### src/rtl/calc_op_sequencer_if.sv
// Command/result handshake bundle for calc_op_sequencer.
// The slave modport is the sequencer side. The master modport is the producer/consumer side.
interface calc_op_sequencer_if #(
  parameter int W = 4
);
  logic           in_valid;
  logic           in_ready;
  logic [1:0]     in_op;
  logic [W-1:0]   in_a;
  logic [W-1:0]   in_b;
  logic           out_valid;
  logic           out_ready;
  logic [2*W-1:0] out_result;
  logic           out_flag;
  logic           out_err;
  logic           busy;

  modport master (
    output in_valid, in_op, in_a, in_b, out_ready,
    input  in_ready, out_valid, out_result, out_flag, out_err, busy
  );

  modport slave (
    input  in_valid, in_op, in_a, in_b, out_ready,
    output in_ready, out_valid, out_result, out_flag, out_err, busy
  );
endinterface

### src/rtl/calc_op_sequencer.sv
// Calculator front-end: add/sub finish in one cycle, and the result is held until the consumer takes it.
// Optional CALC_MUL_EN builds a W-cycle shift-add multiplier; without it, op 10 is reported as an error.
module calc_op_sequencer #(
  parameter int W = 4
) (
  input  logic              clk,
  input  logic              rst_n,
  calc_op_sequencer_if.slave bus
);
  localparam logic [1:0] OP_ADD = 2'b00;
  localparam logic [1:0] OP_SUB = 2'b01;
`ifdef CALC_MUL_EN
  localparam logic [1:0] OP_MUL = 2'b10;
  localparam int         CW     = $clog2(W);

  typedef enum logic [1:0] {S_IDLE = 2'd0, S_MUL = 2'd1, S_HOLD = 2'd2} state_t;
`else
  typedef enum logic [1:0] {S_IDLE = 2'd0, S_HOLD = 2'd2} state_t;
`endif

  state_t         r_state, w_next;
  logic [2*W-1:0] r_result;
  logic           r_flag;
  logic           r_err;
  logic           w_accept;
  logic [W:0]     w_sum;
  logic [W-1:0]   w_diff;

  assign w_accept = bus.in_valid && (r_state == S_IDLE);
  assign w_sum    = {1'b0, bus.in_a} + {1'b0, bus.in_b};
  assign w_diff   = bus.in_a - bus.in_b;

`ifdef CALC_MUL_EN
  logic [W-1:0]   r_a, r_b;
  logic [2*W-1:0] r_acc;
  logic [CW-1:0]  r_cnt;
  logic [2*W-1:0] w_partial, w_acc_nxt;
  logic           w_last;

  // Each MUL cycle adds one partial product, so the final sum goes straight into the result register.
  assign w_partial = {{W{1'b0}}, r_a} << r_cnt;
  assign w_acc_nxt = r_acc + (r_b[r_cnt] ? w_partial : '0);
  assign w_last    = (r_cnt == CW'(W - 1));
`endif

  always_ff @(posedge clk or negedge rst_n) begin
    if (!rst_n) r_state <= S_IDLE;
    else        r_state <= w_next;
  end

  always_comb begin
    w_next = r_state;
    case (r_state)
      S_IDLE: begin
        if (w_accept) begin
`ifdef CALC_MUL_EN
          if (bus.in_op == OP_MUL) w_next = S_MUL;
          else                     w_next = S_HOLD;
`else
          w_next = S_HOLD;
`endif
        end
      end
`ifdef CALC_MUL_EN
      S_MUL:   if (w_last) w_next = S_HOLD;
`endif
      S_HOLD:  if (bus.out_ready) w_next = S_IDLE;
      default: w_next = S_IDLE;
    endcase
  end

  always_ff @(posedge clk or negedge rst_n) begin
    if (!rst_n) begin
      r_result <= '0;
      r_flag   <= 1'b0;
      r_err    <= 1'b0;
`ifdef CALC_MUL_EN
      r_a      <= '0;
      r_b      <= '0;
      r_acc    <= '0;
      r_cnt    <= '0;
`endif
    end else if (w_accept) begin
      case (bus.in_op)
        OP_ADD: begin
          r_result <= {{(W-1){1'b0}}, w_sum};
          r_flag   <= w_sum[W];
          r_err    <= 1'b0;
        end
        OP_SUB: begin
          r_result <= {{W{1'b0}}, w_diff};
          r_flag   <= (bus.in_a < bus.in_b);
          r_err    <= 1'b0;
        end
`ifdef CALC_MUL_EN
        OP_MUL: begin
          r_a   <= bus.in_a;
          r_b   <= bus.in_b;
          r_acc <= '0;
          r_cnt <= '0;
          r_err <= 1'b0;
        end
`endif
        default: begin
          r_result <= '0;
          r_flag   <= 1'b0;
          r_err    <= 1'b1;
        end
      endcase
`ifdef CALC_MUL_EN
    end else if (r_state == S_MUL) begin
      r_acc <= w_acc_nxt;
      r_cnt <= r_cnt + 1'b1;
      if (w_last) begin
        r_result <= w_acc_nxt;
        r_flag   <= 1'b0;
      end
`endif
    end
  end

  assign bus.in_ready   = (r_state == S_IDLE);
  assign bus.out_valid  = (r_state == S_HOLD);
  assign bus.busy       = (r_state != S_IDLE);
  assign bus.out_result = r_result;
  assign bus.out_flag   = r_flag;
  assign bus.out_err    = r_err;
endmodule

### src/flat_wrapper.sv
// flat-port wrapper written by rule: the top's interface ports become plain ports
module calc_op_sequencer_flat 
#(
  parameter int W = 4
)
  (clk, rst_n, bus_in_valid, bus_in_op, bus_in_a, bus_in_b, bus_out_ready, bus_in_ready, bus_out_valid, bus_out_result, bus_out_flag, bus_out_err, bus_busy);
  calc_op_sequencer_if #(.W(W)) bus_i ();
  input  logic clk;
  input  logic rst_n;
  input wire logic [$bits(bus_i.in_valid)-1:0] bus_in_valid;
  input wire logic [$bits(bus_i.in_op)-1:0] bus_in_op;
  input wire logic [$bits(bus_i.in_a)-1:0] bus_in_a;
  input wire logic [$bits(bus_i.in_b)-1:0] bus_in_b;
  input wire logic [$bits(bus_i.out_ready)-1:0] bus_out_ready;
  output wire logic [$bits(bus_i.in_ready)-1:0] bus_in_ready;
  output wire logic [$bits(bus_i.out_valid)-1:0] bus_out_valid;
  output wire logic [$bits(bus_i.out_result)-1:0] bus_out_result;
  output wire logic [$bits(bus_i.out_flag)-1:0] bus_out_flag;
  output wire logic [$bits(bus_i.out_err)-1:0] bus_out_err;
  output wire logic [$bits(bus_i.busy)-1:0] bus_busy;
  assign bus_i.in_valid = bus_in_valid;
  assign bus_i.in_op = bus_in_op;
  assign bus_i.in_a = bus_in_a;
  assign bus_i.in_b = bus_in_b;
  assign bus_i.out_ready = bus_out_ready;
  assign bus_in_ready = bus_i.in_ready;
  assign bus_out_valid = bus_i.out_valid;
  assign bus_out_result = bus_i.out_result;
  assign bus_out_flag = bus_i.out_flag;
  assign bus_out_err = bus_i.out_err;
  assign bus_busy = bus_i.busy;
  calc_op_sequencer #(.W(W)) u_core (.clk(clk), .rst_n(rst_n), .bus(bus_i));
endmodule
### config.mk
export PLATFORM = ihp-sg13g2
export DESIGN_NAME = calc_op_sequencer_flat
export DESIGN_NICKNAME = d
export VERILOG_FILES = /design/src/rtl/calc_op_sequencer_if.sv /design/src/rtl/calc_op_sequencer.sv /design/src/flat_wrapper.sv
export SDC_FILE = /design/constraint.sdc
export NUM_CORES = 1
export LEC_CHECK = 0
export ABC_CLOCK_PERIOD_IN_PS = 1150
export BUFFER_PORTS_ARGS = -buffer_cell sg13g2_buf_2
export CAP_MARGIN = 20
export CORE_AREA = 20 20 83 86
export DETAILED_ROUTE_END_ITERATION = 6
export DIE_AREA = 0 0 103 106
export PLACE_DENSITY = 0.55
export RECOVER_POWER = 100
export SYNTH_ARGS = -nofsm -noshare
export SYNTH_HDL_FRONTEND = slang
export SYNTH_SLANG_ARGS = --single-unit
export TNS_END_PERCENT = 20
### constraint.sdc
create_clock -name clk -period 1.15 [get_ports clk]
set_input_delay 0.0575 -clock clk [delete_from_list [all_inputs] [get_ports clk]]
set_output_delay 0.0575 -clock clk [all_outputs]
set_load 0.01 [all_outputs]
==> Word level (Yosys, flattened, before mapping) <==
Cells that the tools add are included.
{ "totals": {"ff_bits": 12, "output_inout_bits": 13} }
{ "classes": {"eq_ne": 4, "add_sub_neg": 2, "muxes": 6, "reduce_logical": 6, "magnitude_cmp": 1} }
{ "ops": {"columns": ["op", "count"], "rows": [
  ["case mux 5 bit (2 select lines)", 1],
  ["adder 4 x 4 -> 5 bit", 1],
  ["zero test 2 bit", 2],
  ["less-than comparator 4 bit", 1],
  ["two-way mux 2 bit", 2],
  ["case mux 2 bit (2 select lines)", 1],
  ["subtractor 4 bit", 1],
  ["equality test 2 x 1 -> 1 bit, second input constant", 1],
  ["equality test 2 bit, second input constant", 1],
  ["!= test 2 x 1 -> 1 bit, second input constant", 1],
  ["!= test 2 bit, second input constant", 1],
  ["case mux 1 bit (2 select lines)", 1],
  ["AND reduction 2 bit", 1],
  ["nonzero test 2 bit", 1],
  ["OR reduction 2 bit", 1],
  ["logical AND 1 bit", 1],
  ["two-way mux 1 bit", 1]
]} }

==> Depth between registers and ports, before layout <==
{ "logic_depth": {"word_depth": 4, "ltp_mapped": 7, "depth_no_buf": 5} }

==> Least setup slack after synthesis <==
Ideal clock, no wire load.
{ "synth_path": {"path_type": "reg2reg", "start": "register u_core.r_state[1]", "end": "register u_core.r_flag, in the netlist u_core.bus.out_flag", "path_slack_ns": 0.203, "t_arrival_ns": 0.829, "n_path_buf": 2, "path_stages_with_launch": 8, "t_required_ns": 1.032, "setup_time_ns": 0.118, "cell_sequence": "dfrbpq_1 > nand2b_2 > buf_8 > or2_1 > buf_4 > nor4_2 > a221oi_1 > nand2b_2"} }
{ "synth_between": {"elab_chain_len": 2} }
{ "synth_lines": {"columns": ["element", "line", "rtl"], "rows": [
  ["from (decl)", "calc_op_sequencer.sv:21", "state_t r_state, w_next;"],
  ["from (signal assigned)", "calc_op_sequencer.sv:48", "else r_state <= w_next;"],
  ["zero test 2 bit", "calc_op_sequencer.sv:29", "assign w_accept = bus.in_valid && (r_state == S_IDLE);"],
  ["logical AND 1 bit", "calc_op_sequencer.sv:29", null],
  ["to (signal assigned)", "calc_op_sequencer.sv:87", "r_flag <= w_sum[W];"],
  ["to (signal assigned)", "calc_op_sequencer.sv:92", "r_flag <= (bus.in_a < bus.in_b);"],
  ["to (decl)", "calc_op_sequencer.sv:23", "logic r_flag;"]
]} }
Every way passes these cells.
A chain may end at the register's enable or synchronous reset.

==> Worst setup path in the final report <==
Same ends and word-level chain as after synthesis.

==> flow_metrics.tcl <==
set metrics [dict create \
    io_buffers 23 \
    metal3_length_mm 1.37 \
    cp.arrival_ps 970 \
    use_metal4 0 \
    fin_worst_skew_ps 1.64 \
    cp_slowest_cell "dfrbpq_1" \
    final.setup.tns_ps 0 \
    netlist_area_um2 1180 \
    ys_types 31 \
    ys_top_cells_by_area "dfrbpq_1 (33%), o21ai_1 (6.2%), a21oi_1 (4.6%)" \
    finalMaxSlewViolations 0 \
    synthToLayoutAreaGrowth_pct 12.6 \
    drt_iter0_drc 14 \
    hold_viol_final 0 \
    numClockSinks 8 \
    wl_per_cell_um 22.1 \
    clk_latency_ps 150 \
    r2r_slack_ps 210 \
    crit_fanout 7 \
    whs_path_depth 2 \
    peakVddDrop_uv 708 \
    num_io_pins 27 \
    route.vias.total 600 \
    taps 0 \
    holdCritPathClass "in -> reg" \
    yosysTopAreaCell "dfrbpq_1" \
    htreeDepth 1 \
    synthFlopType "dfrbpq_1" \
    cp-end-kind "register" \
    ant_nets 0 \
    clk_pin_slew_ps 40 \
    fin_crit_ps 936 \
    postCtsHoldBufs 0 \
    r2r_end "u_core.bus.out_flag" \
    drive_gt1_frac 0.217 \
    reg2reg_from "u_core.r_state[1]" \
    die_x_um 103 \
    num_rows 16 \
    yosysSeqAreaShare 0.333 \
    first_pass_iters 4 \
    num_antenna_cells 0 \
    hpwlAfterDp_mm 2.04 \
    setup_viol 0 \
    grt_antenna_before_repair 0 \
    wl_mm 2.34 \
    p_per_area_nw_per_um2 558 \
    netlist.area_leader.share 0.333 \
    gr-max-usage-layer "Metal2" \
    crit_top_cell "nand2b_2" \
    wl_metal2_um 962 \
    yosysWarnings 1 \
    grtUsagemetal3 0.0632 \
    maxCapViolations 0 \
    grt_pass1_wl_mm 3.86 \
    relSlewSlack 0.916 \
    vias_per_cell 5.66 \
    gp_congestion 0.537 \
    die_area_um2 10900 \
    fin_crit_sh 0.814 \
    cts_tree "done" \
    rr_worst_depth 5 \
    grt-ovfl-total 0 \
    drt_drc_violations_left 0 \
    use_metal2 0.0644 \
    rsz0062_at_grt "no" \
    ctsRootBufferMaster "buf_2" \
    routed-wl-metal4_um 13 \
    ys_seq_elements 8 \
    p_leak_nw 153 \
    post-cts-setup-buffer-count 0 \
    path_cells "nand2b_2 -> or2_1 -> nand2b_1 -> a21oi_1 -> nand2b_2" \
    grt_util_all_layers 0.0320 \
    drv_fanout 0 \
    cts_made_buffers 3 \
    grt_max_degree 9 \
    cp_data_required_time_ps 1190 \
    fmax_mhz 1070 \
    clockBufferDepth 2 \
    holdWs_ps 44.3 \
    worstSetupStartpointType "register" \
    hold_end "u_core.r_state[1]" \
    layout.nets 122 \
    fp.dieH_um 106 \
    avgSynthCellArea_um2 14.2 \
    core-area_um2 3770 \
    cts.repair.resized 0 \
    grt_pass1_vias 670 \
    synth_common_cells "dfrbpq_1 (8), o21ai_1 (8), nand2_1 (7)" \
    status "complete, no violations" \
    tightest_slew_ps 211 \
    worst_path_largest_cell_delay_ps 190 \
    hold_start "bus_out_ready" \
    synthCells 83 \
    setup.worst_path.class "reg -> reg" \
    start_util 0.312 \
]
-- sequential cells by signal, indices dropped and copies added, names as in the netlist --
signal                 flops
u_core.bus.out_result      5
u_core.r_state             1
u_core.bus.out_err         1
u_core.bus.out_flag        1
-- worst max-delay path by stage --
stage	start	to	slack [ps]	depth (start not counted)
after CTS	u_core.r_state[1]	u_core.bus.out_flag	230	5
final	u_core.r_state[1]	u_core.bus.out_flag	210	5
after global placement	u_core.r_state[1]	u_core.bus.out_flag	280	5
after global routing	u_core.r_state[1]	u_core.bus.out_flag	140	5
after detailed placement	u_core.r_state[1]	u_core.bus.out_flag	250	5
after floorplan	u_core.r_state[1]	u_core.bus.out_flag	200	7
-- stage by stage --
step           cells  setup slack (ps)  cell area (µm²)  utilization  total power, W
6_report         106               214             1330        0.351        0.000740
3_5_place_dp     103               254             1320        0.351        0.000656
3_3_place_gp     103               275             1320        0.351        0.000654
4_1_cts          106               232             1350        0.358        0.000761
2_1_floorplan     85               203             1190            -        0.000579
5_1_grt          106               140             1330        0.351        0.000781
-- cells by family after synthesis --
kind of cell | count (synthesis) | share of synthesized area
buffers and inverters | 13 | 0.105
AO/OA/AOI/OAI | 19 | 0.163
multiplexers | 2 | 0.0339
AND/OR/NAND/NOR | 36 | 0.310
flip-flops | 8 | 0.333
other | 1 | 0.00616
XOR/XNOR | 4 | 0.0493
-- worst max-delay path, delay by kind of cell, from the launching register on --
family	cells	cell delay (ps)
AO/OA/AOI/OAI	1	110
AND/OR/NAND/NOR	4	520
flip-flops	1	190
-- final cells by class --
cell class                 count  area (µm²)
clock buffer                   3        27.2
fill                         278        2450
inverter                       6        32.7
multi-input combinational     61         650
sequential                     8         392
tie                            3        21.8
timing repair buffer          25         203
-- routing by layer --
layer	up-vias	share of wire
Metal5	-	0
Metal4	0	0.0056
Metal3	6	0.58
Metal2	269	0.41
Metal1	325	-
-- placed cells by master, fill, tap and decap left out, types with 2 or more instances in the layout --
cell      instances
nor2b_1           2
dfrbpq_1          8
a21oi_1           7
mux2_2            2
buf_2            15
o21ai_1           8
nand2b_1          5
inv_1             6
a21o_1            2
nor2_1            4
or2_1             2
xor2_1            2
nand2b_2          3
nand2_1           7
buf_1            13
nand3_1           3
xnor2_1           2
nand3b_1          2
tielo             3
-- power by group --
| group | internal (W) | switching, W | total [W] |
|---|---|---|---|
| logic | 0.0000830 | 0.0000951 | 0.000178 |
| registers | 0.000440 | 0.0000149 | 0.000455 |
| clock network | 0.0000514 | 0.0000558 | 0.000107 |
Note: power is estimated with default switching activity, not from simulation.
